### config.mk
export PLATFORM = asap7
export DESIGN_NAME = ttl_74161
export DESIGN_NICKNAME = d
export VERILOG_FILES = /design/src/rtl/ttl_74161.sv
export SDC_FILE = /design/constraint.sdc
export NUM_CORES = 1
export LEC_CHECK = 0
export BUFFER_PORTS_ARGS = -buffer_cell BUFx3_ASAP7_75t_R
export CAP_MARGIN = 10
export CORE_AREA = 2.5 2.5 6.6 6.8
export CORNER = BC
export CTS_BUF_LIST = BUFx4_ASAP7_75t_R BUFx8_ASAP7_75t_R BUFx16f_ASAP7_75t_R
export CTS_CLUSTER_SIZE = 25
export DETAILED_ROUTE_END_ITERATION = 8
export DIE_AREA = 0 0 9.1 9.3
export SYNTH_ARGS = -nofsm -noshare
export SYNTH_HDL_FRONTEND = slang
export SYNTH_SLANG_ARGS = --single-unit --ignore-timing --ignore-initial --compat-mode --unroll-limit 50000
### constraint.sdc
# times in ps, capacitances in fF
create_clock -name Clk -period 220 [get_ports Clk]
set_input_delay 44 -clock Clk [delete_from_list [all_inputs] [get_ports Clk]]
set_output_delay 44 -clock Clk [all_outputs]
set_load 0.5 [all_outputs]
### src/rtl/ttl_74161.sv
// 74161-style synchronous presettable binary counter with asynchronous active-low clear.
// Define TTL_74161_MODULUS_EN to make the count wrap at MODULUS instead of 2^WIDTH.
module ttl_74161 #(
    parameter int WIDTH      = 4,
    parameter int MODULUS    = 10,
    parameter int DELAY_RISE = 0,
    parameter int DELAY_FALL = 0
) (
    input  logic             Clk,
    input  logic             Clear_bar,
    input  logic             Load_bar,
    input  logic             ENP,
    input  logic             ENT,
    input  logic [WIDTH-1:0] D,
    output logic [WIDTH-1:0] Q,
    output logic             RCO
);

    logic [WIDTH-1:0] q_q;
    logic [WIDTH-1:0] q_d;
    logic [WIDTH-1:0] q_next;
    logic             rco_d;

    if (MODULUS < 2) begin : g_bad_modulus_low
        $error("ttl_74161: MODULUS must be at least 2");
    end

`ifdef TTL_74161_MODULUS_EN
    if (MODULUS > (1 << WIDTH)) begin : g_bad_modulus_high
        $error("ttl_74161: MODULUS exceeds 2^WIDTH");
    end

    localparam logic [WIDTH-1:0] TERM = WIDTH'(MODULUS - 1);

    // A loaded value above the terminal count also wraps to 0 on the next count.
    assign q_next = (q_q >= TERM) ? '0 : q_q + WIDTH'(1);
`else
    localparam logic [WIDTH-1:0] TERM = '1;

    assign q_next = q_q + WIDTH'(1);
`endif

    always_comb begin
        q_d = q_q;
        if (!Load_bar) begin
            q_d = D;
        end else if (ENP && ENT) begin
            q_d = q_next;
        end
    end

    always_ff @(posedge Clk or negedge Clear_bar) begin
        if (!Clear_bar) begin
            q_q <= '0;
        end else begin
            q_q <= q_d;
        end
    end

    assign rco_d = ENT && (q_q == TERM);

    // Output delay is a simulation model of the part; synthesis ignores it.
    if (DELAY_RISE == DELAY_FALL) begin : g_out_sym
        assign #(DELAY_RISE) {Q, RCO} = {q_q, rco_d};
    end else begin : g_out_asym
        assign #(DELAY_RISE, DELAY_FALL) {Q, RCO} = {q_q, rco_d};
    end

endmodule
==> results of run 1 <==
-- cells in the mapped netlist --
master       number  area share
AND2x2            5        0.11
INVx1             5       0.055
OR3x1             5        0.11
DFFASRHQNx1       4        0.38
INVx2             2       0.030
AND4x1            1       0.026
AND5x1            1       0.030
AO21x1            1       0.022
AO221x2           1       0.041
AO31x2            1       0.059
NAND2x1           1       0.022
OA211x2           1       0.030
OAI21x1           1       0.030
TIEHIx1           1       0.011
XNOR2x2           1       0.041
-- area by class of cell --
cell class	count	area [um2]	area share
well taps	30	0.875	0.137
flip-flops and latches	4	1.52	0.237
inverters	7	0.335	0.0524
clock buffers	3	0.306	0.0478
repair buffers	13	1.14	0.178
tie cells	4	0.175	0.0273
multi-input cells	19	2.06	0.321
-- through the flow --
step                      instances  worst slack [ps]
after CTS                        80              18.0
final                            80              18.1
after global routing             80              13.6
after global placement           77              54.6
after floorplan                  34              69.2
after detailed placement         77              52.8
-- where the power goes --
group | internal (W) | switching (W)
clock | 0.0000323 | 0.0000116
sequential | 0.0000257 | 0.00000424
combinational | 0.0000157 | 0.00000959
total | 0.0000736 | 0.0000254
-- layer usage --
layer	wire, um	vias to the layer above
M1	-	138
M2	37	161
M3	35	28
M4	22	5
M5	7	0
M6	0	0
M7	0	-
-- logic make-up (layout without fill, tap and decap cells) --
kind of cell | Yosys count | count (layout) | share of synthesized area
AO/OA/AOI/OAI | 5 | 5 | 0.181
XOR/XNOR | 1 | 1 | 0.0406
buffers and inverters | 7 | 23 | 0.0849
flip-flops | 4 | 4 | 0.384
other | 1 | 4 | 0.0111
AND/OR/NAND/NOR | 13 | 13 | 0.299
-- worst min-delay path by stage --
stage,endpoint,slack (ps)
floorplan,Q[0],27
global route,Q[3],3
detailed placement,Q[3],38
finish,Q[3],3
CTS,Q[3],3
global placement,Q[3],38
==> flow_metrics.py, run 1 <==
metrics = {
    "timing": {
        "fin_skew_ps": 0.698,
        "worst_slew_pin_slew_ps": 37.9,
        "final-hold-violation-count": 0,
        "min_period_over_period": 0.918,
        "fmax_ghz": 4.95,
        "slew_headroom": 0.882,
        "finalSetupTns_ps": 0,
        "finalSetupViolations": 0,
        "drv_slew": 0,
        "rsz0062_at_grt": "false",
        "timing.hold.ws_ps": 2.89,
        "min_period_ps": 202,
    },
    "setup_path": {
        "crit_slowest_cell": "DFFASRHQNx1",
        "cp.depth": 4,
        "worst-setup-path-type": "flop to primary output",
        "r2r-start": "Q[0]",
        "r2r_setup_slack_ps": 93,
        "r2r_end": "Q[3]",
        "crit_fanout": 5,
        "crit_path_max_incr_delay_ps": 53,
        "path_buf_inv": 2,
        "worstPathRequired_ps": 176,
        "cpMostUsedCell": "OR3x1",
        "cp_cell_sequence": "OR3x1 > OR3x1 > INVx1 > BUFx3",
        "arrival_ps": 158,
        "cp_top_family": "simple AND/OR/NAND/NOR gates",
        "startpoint_type": "flop",
        "cp-end-kind": "primary output",
        "cp-startpoint": "Q[0]",
        "ff2ff_path_depth": 3,
        "cp-endpoint": "RCO",
    },
    "yosys": {
        "ys_seq_area_frac": 0.384,
        "netlist_instances": 31,
        "yosys_warnings": 2,
        "syn_area_per_cell_um2": 0.127,
        "ys_types": 15,
        "synth_seq_cells": 4,
        "syn-cell-area_um2": 3.95,
    },
    "cts": {
        "tritoncts": "built",
        "cts_buffers": 3,
        "cts.sinks": 4,
        "cts_resized": 0,
        "clk_pin_slew_worst_paths_ps": 8,
        "clock_latency_ps": 33,
        "cts_buffer_depth": 2,
        "cts_setup_buffers": 0,
        "ctsHoldBuffers": 0,
        "cts_root_buffer": "BUFx4",
        "cts_max_level": 1,
    },
    "power": {
        "ir_drop_mv": 4.29,
        "finalPower_w": 0.0000990,
        "p_per_area_nw_per_um2": 15500,
        "p_leak_nw": 3.17,
    },
    "grt": {
        "grt_max_degree": 8,
        "grt_pass1_vias": 333,
        "grt_pass1_wl_um": 161,
        "grt_overflow": 0,
        "grt_use_m3": 0.0229,
        "top_usage_layer": "M2",
        "grtUsagem4": 0.0228,
        "grt.total_usage": 0.0161,
        "gr-usage-m2": 0.0290,
    },
    "drt": {
        "routed_via_density": 4.15,
        "drt_wl_total_um": 103,
        "first_pass_iters": 2,
        "drtIter0Drc": 10,
        "drc": 0,
        "wl_per_cell_um": 1.29,
        "postRouteAntennaNets": 0,
        "vias": 332,
    },
    "final_layout": {
        "layout.nets": 61,
        "diodes": 0,
        "n_fill_cell": 88,
        "largest_reg_flops": 4,
        "stdcell_area_um2": 6.40,
        "mostFrequentLayoutCell": "BUFx3",
        "area_growth_syn_to_layout_pct": 62.0,
        "fin_util": 0.390,
        "final_cell_mix": "13 x BUFx3, 5 x INVx1, 5 x OR3x1, 5 x AND2x2",
        "drive_gt1_frac": 0.540,
    },
    "placed_design": {
        "dp_hpwl_um": 93.6,
        "place_congestion": 0.452,
        "placed_area_um2": 6.09,
        "portBuffers": 13,
    },
    "run_status": {
        "status": "finished, final reports clean",
    },
    "job": {
        "drv_cap": 0,
    },
    "floorplanning": {
        "design.core.area_um2": 16.4,
        "rows": 15,
        "fp.dieW_um": 9.10,
        "start_util": 0.241,
        "die-area_um2": 84.6,
        "io_pins": 14,
        "die_height_um": 9.30,
    },
    "worst_hold_path": {
        "hold_path.class": "input port to asynchronous set/reset pin",
    },
}
Note: power is estimated with default switching activity, not from simulation.
==> run 2, diff against run 1 <==
CORE_AREA = 1 1 5.1 5.3   (was 2.5 2.5 6.6 6.8)
DIE_AREA = 0 0 6.1 6.3   (was 0 0 9.1 9.3)
clock period = 200 ps   (was 220 ps; I/O delays follow)
==> run 2 against run 1 <==
Flip-flop and latch count is the same. Clock power grew 10%. Total power grew 14%. Critical path type unchanged. Largest cell class unchanged. Via count grew 11%. Count of clock-buffer cells in the layout is the same. Highest routed layer unchanged. Hold slack gained 7.6 ps.
==> flow_metrics.py, run 2 (synthesized netlist as in run 1, its figures left out) <==
metrics = {
    "setup_path": {
        "arrival_ps": 155,
        "cp.depth": 4,
        "worst-setup-path-type": "flop to primary output",
        "startpoint_type": "flop",
        "cp_cell_sequence": "OR3x1 > OR3x1 > INVx1 > BUFx3",
        "cp-end-kind": "primary output",
        "cp_top_family": "simple AND/OR/NAND/NOR gates",
        "crit_slowest_cell": "DFFASRHQNx1",
        "crit_path_max_incr_delay_ps": 51,
        "ff2ff_path_depth": 4,
        "worstPathRequired_ps": 160,
        "cpMostUsedCell": "OR3x1",
        "crit_fanout": 4,
        "path_buf_inv": 2,
    },
    "timing": {
        "final-hold-violation-count": 0,
        "min_period_over_period": 0.977,
        "drv_slew": 0,
        "finalSetupTns_ps": 0,
        "rsz0062_at_grt": "false",
        "slew_headroom": 0.892,
        "fin_skew_ps": 0.738,
        "fmax_ghz": 5.12,
        "finalSetupViolations": 0,
        "worst_slew_pin_slew_ps": 34.5,
        "min_period_ps": 195,
    },
    "drt": {
        "first_pass_iters": 2,
        "drc": 0,
        "routed_via_density": 4.45,
        "drtIter0Drc": 6,
        "postRouteAntennaNets": 0,
        "wl_per_cell_um": 1.02,
        "vias": 369,
        "drt_wl_total_um": 85,
    },
    "final_layout": {
        "diodes": 0,
        "area_growth_syn_to_layout_pct": 68.3,
        "instances_no_fill": 83,
        "layout.nets": 64,
        "final_cell_mix": "15 x BUFx3, 5 x INVx1, 5 x OR3x1, 5 x AND2x2",
        "largest_reg_flops": 4,
        "mostFrequentLayoutCell": "BUFx3",
        "drive_gt1_frac": 0.566,
        "n_fill_cell": 83,
    },
    "floorplanning": {
        "design.core.area_um2": 16.4,
        "fp.dieW_um": 6.10,
        "die_height_um": 6.30,
        "die-area_um2": 38.4,
        "rows": 15,
        "start_util": 0.241,
        "io_pins": 14,
    },
    "grt": {
        "grt_overflow": 0,
        "grt_pass1_vias": 337,
        "grt_pass1_wl_um": 134,
        "grt.total_usage": 0.0293,
        "grt_max_degree": 8,
    },
    "cts": {
        "clock_latency_ps": 33,
        "cts_resized": 0,
        "cts.sinks": 4,
        "cts_max_level": 1,
        "cts_buffers": 3,
        "clk_pin_slew_worst_paths_ps": 8,
        "tritoncts": "built",
        "cts_root_buffer": "BUFx4",
        "cts_buffer_depth": 2,
    },
    "run_status": {
        "status": "finished, final reports clean",
    },
    "placed_design": {
        "dp_hpwl_um": 71.5,
        "placed_cells_incl_taps": 77,
        "portBuffers": 13,
        "place_congestion": 0.460,
    },
    "worst_hold_path": {
        "hold_path.class": "input port to asynchronous set/reset pin",
    },
    "job": {
        "drv_cap": 0,
    },
    "power": {
        "ir_drop_mv": 5.98,
        "p_leak_nw": 3.36,
        "p_per_area_nw_per_um2": 16900,
    },
}
[run 2: changes by cell type in the layout (fill, tap and decap cells not counted), sizes merged]
| cell | change |
|---|---|
| BUF | +3 |
[run 2: worst paths after layout]
kind	from	end	slack, ps
hold / removal	Clear_bar	Q[3]	10
setup reg to reg	Q[0]	Q[2]	65
min in group Clk	Load_bar	Q[3]	22
max in group asynchronous	Clear_bar	Q[1]	179
hold reg to reg	Q[3]	Q[3]	59
setup / recovery	Q[1]	RCO	5
[run 2: repair_timing]
item,in CTS,in global routing
setup buffers,0,2
endpoints found under the setup margin,0,1
hold buffers,1,0
endpoints found under the hold margin,4,0
[run 2: per-layer routing]
layer  up-vias  routed length [um]  GRT usage  part of all wire
M5           0                   6     0.0174             0.071
M3          26                  30     0.0391              0.35
M4           7                  16     0.0367              0.19
M2         192                  31     0.0577              0.36
M6           0                   0          0                 0
M1         144                   -          -                 -
M7           -                   0          0                 0
[run 2: report_power, final]
group | internal, W | switching [W] | leakage [nW]
logic | 0.0000198 | 0.0000116 | 2.67
clock network | 0.0000355 | 0.0000130 | 0.228
registers | 0.0000282 | 0.00000433 | 0.465
total | 0.0000835 | 0.0000290 | 3.36
[run 2: area by class of cell]
cell class	count	area, um2	share of cell area
Tie cell	4	0.175	0.0263
Tap cell	30	0.875	0.132
Multi-Input combinational cell	19	2.06	0.309
Clock buffer	3	0.306	0.0461
Inverter	7	0.335	0.0504
Timing Repair Buffer	16	1.39	0.208
Sequential cell	4	1.52	0.228
[run 2: metrics by stage]
stage               utilization  hold WS, ps  total power [W]  instance area [um2]  worst slack (ps)
finish                    0.405         10.5         0.000112                 6.65              4.54
global route              0.405         10.9         0.000116                 6.65              1.36
CTS                       0.395         10.6         0.000110                 6.47              1.96
detailed placement        0.372         34.3        0.0000611                 6.09              36.8
global placement          0.372         34.4        0.0000610                 6.09              38.9
floorplan                     -         23.1        0.0000479                 4.08              53.2
==> run 3, diff against run 2 <==
CTS_BUF_LIST = unset   (was BUFx4_ASAP7_75t_R BUFx8_ASAP7_75t_R BUFx16f_ASAP7_75t_R)
==> run 3 against run 2 <==
Fmax grew 2.9%. Flip-flop and latch count is the same. Final area decreased by 5.0%. Total power down 17%. Critical path depth unchanged. Via count fell by 4.1%. Worst setup slack better by 5.5 ps. Die area stayed put. Combinational power fell by 11%. Largest cell class unchanged.
==> flow_metrics.py, run 3 (synthesized netlist as in run 1, its figures left out) <==
metrics = {
    "timing": {
        "min_period_over_period": 0.950,
        "drv_slew": 0,
        "finalSetupViolations": 0,
        "fmax_ghz": 5.26,
        "final-hold-violation-count": 0,
        "fin_skew_ps": 0.967,
        "slew_headroom": 0.881,
        "rsz0062_at_grt": "false",
        "worst_slew_pin_slew_ps": 38.1,
        "finalSetupTns_ps": 0,
        "min_period_ps": 190,
    },
    "cts": {
        "cts_root_buffer": "BUFx2",
        "cts_buffers": 3,
        "cts_buffer_depth": 2,
        "cts_max_level": 1,
        "ctsHoldBuffers": 0,
        "tritoncts": "built",
        "clk_pin_slew_worst_paths_ps": 8,
        "cts_resized": 0,
        "cts.sinks": 4,
        "clock_latency_ps": 25,
        "cts_setup_buffers": 0,
    },
    "grt": {
        "grt_pass1_wl_um": 134,
        "grt.total_usage": 0.0293,
        "grt_pass1_vias": 331,
        "grt_overflow": 0,
        "grt_max_degree": 8,
    },
    "power": {
        "finalPower_w": 0.0000935,
        "p_leak_nw": 3.08,
        "p_per_area_nw_per_um2": 14800,
        "ir_drop_mv": 4.24,
    },
    "setup_path": {
        "cp_cell_sequence": "OR3x1 > OR3x1 > INVx1 > BUFx3",
        "r2r-start": "Q[0]",
        "crit_path_max_incr_delay_ps": 53,
        "worst-setup-path-type": "flop to primary output",
        "cp-startpoint": "Q[0]",
        "arrival_ps": 150,
        "crit_slowest_cell": "DFFASRHQNx1",
        "cpMostUsedCell": "OR3x1",
        "worstPathRequired_ps": 160,
        "startpoint_type": "flop",
        "crit_fanout": 5,
        "cp-end-kind": "primary output",
    },
    "drt": {
        "postRouteAntennaNets": 0,
        "wl_per_cell_um": 1.04,
        "drtIter0Drc": 10,
        "drc": 0,
        "drt_wl_total_um": 83,
        "first_pass_iters": 2,
        "routed_via_density": 4.43,
        "vias": 354,
    },
    "final_layout": {
        "mostFrequentLayoutCell": "BUFx3",
        "final_cell_mix": "13 x BUFx3, 5 x INVx1, 5 x OR3x1, 5 x AND2x2",
        "area_growth_syn_to_layout_pct": 59.8,
        "drive_gt1_frac": 0.540,
        "largest_reg_flops": 4,
        "diodes": 0,
        "stdcell_area_um2": 6.31,
        "layout.nets": 61,
    },
    "floorplanning": {
        "start_util": 0.241,
        "die-area_um2": 38.4,
        "rows": 15,
        "fp.dieW_um": 6.10,
        "io_pins": 14,
        "die_height_um": 6.30,
        "design.core.area_um2": 16.4,
    },
    "placed_design": {
        "placed_area_um2": 6.09,
        "place_congestion": 0.460,
        "dp_hpwl_um": 71.5,
        "portBuffers": 13,
    },
    "job": {
        "drv_cap": 0,
    },
    "worst_hold_path": {
        "hold_path.class": "input port to asynchronous set/reset pin",
    },
    "run_status": {
        "status": "finished, final reports clean",
    },
}
run 3: changes by cell type in the layout (fill, tap and decap cells not counted):
cell   change
BUFx4      -3
BUFx3      -2
BUFx2      +2
run 3: critical path, delay by kind of cell, from the launching register on:
kind                   cells  cell delay [ps]
buffers and inverters      2               18
DFF                        1               53
and+or+nand+nor            2               53
run 3: worst paths after layout:
path	slack [ps]	end	cells after the start
max in group asynchronous	182	Q[1]	1
max reg2reg	74	Q[3]	3
min in group Clk	30	Q[3]	2
min reg2reg	58	Q[3]	2
min	7	Q[3]	1
max	10	RCO	4
run 3: area by class of cell:
class                      count  area (um2)
sequential                     4        1.52
tap                           30       0.875
tie                            4       0.175
multi-input combinational     19        2.06
clock buffer                   3       0.219
fill                          85        10.1
inverter                       7       0.335
timing repair buffer          13        1.14
run 3: through the flow:
| stage | utilization | hold WS [ps] | instances | setup WS [ps] |
|---|---|---|---|---|
| finish | 0.385 | 6.58 | 80 | 10.0 |
| global route | 0.385 | 5.80 | 80 | 5.81 |
| CTS | 0.385 | 6.31 | 80 | 9.27 |
| detailed placement | 0.372 | 34.3 | 77 | 36.8 |
| global placement | 0.372 | 34.4 | 77 | 38.9 |
| floorplan | - | 23.1 | 34 | 53.2 |
run 3: metal layers:
metal | track usage | up-vias | wire (um)
M1 | - | 138 | -
M2 | 0.0577 | 185 | 29
M3 | 0.0391 | 24 | 30
M4 | 0.0367 | 7 | 17
M5 | 0.0174 | 0 | 6
M6 | 0 | 0 | 0
M7 | 0 | - | 0
run 3: where the power goes:
group	switching, W	internal, W
clock network	0.0000131	0.0000198
registers	0.00000466	0.0000282
logic	0.0000105	0.0000172
total	0.0000283	0.0000652
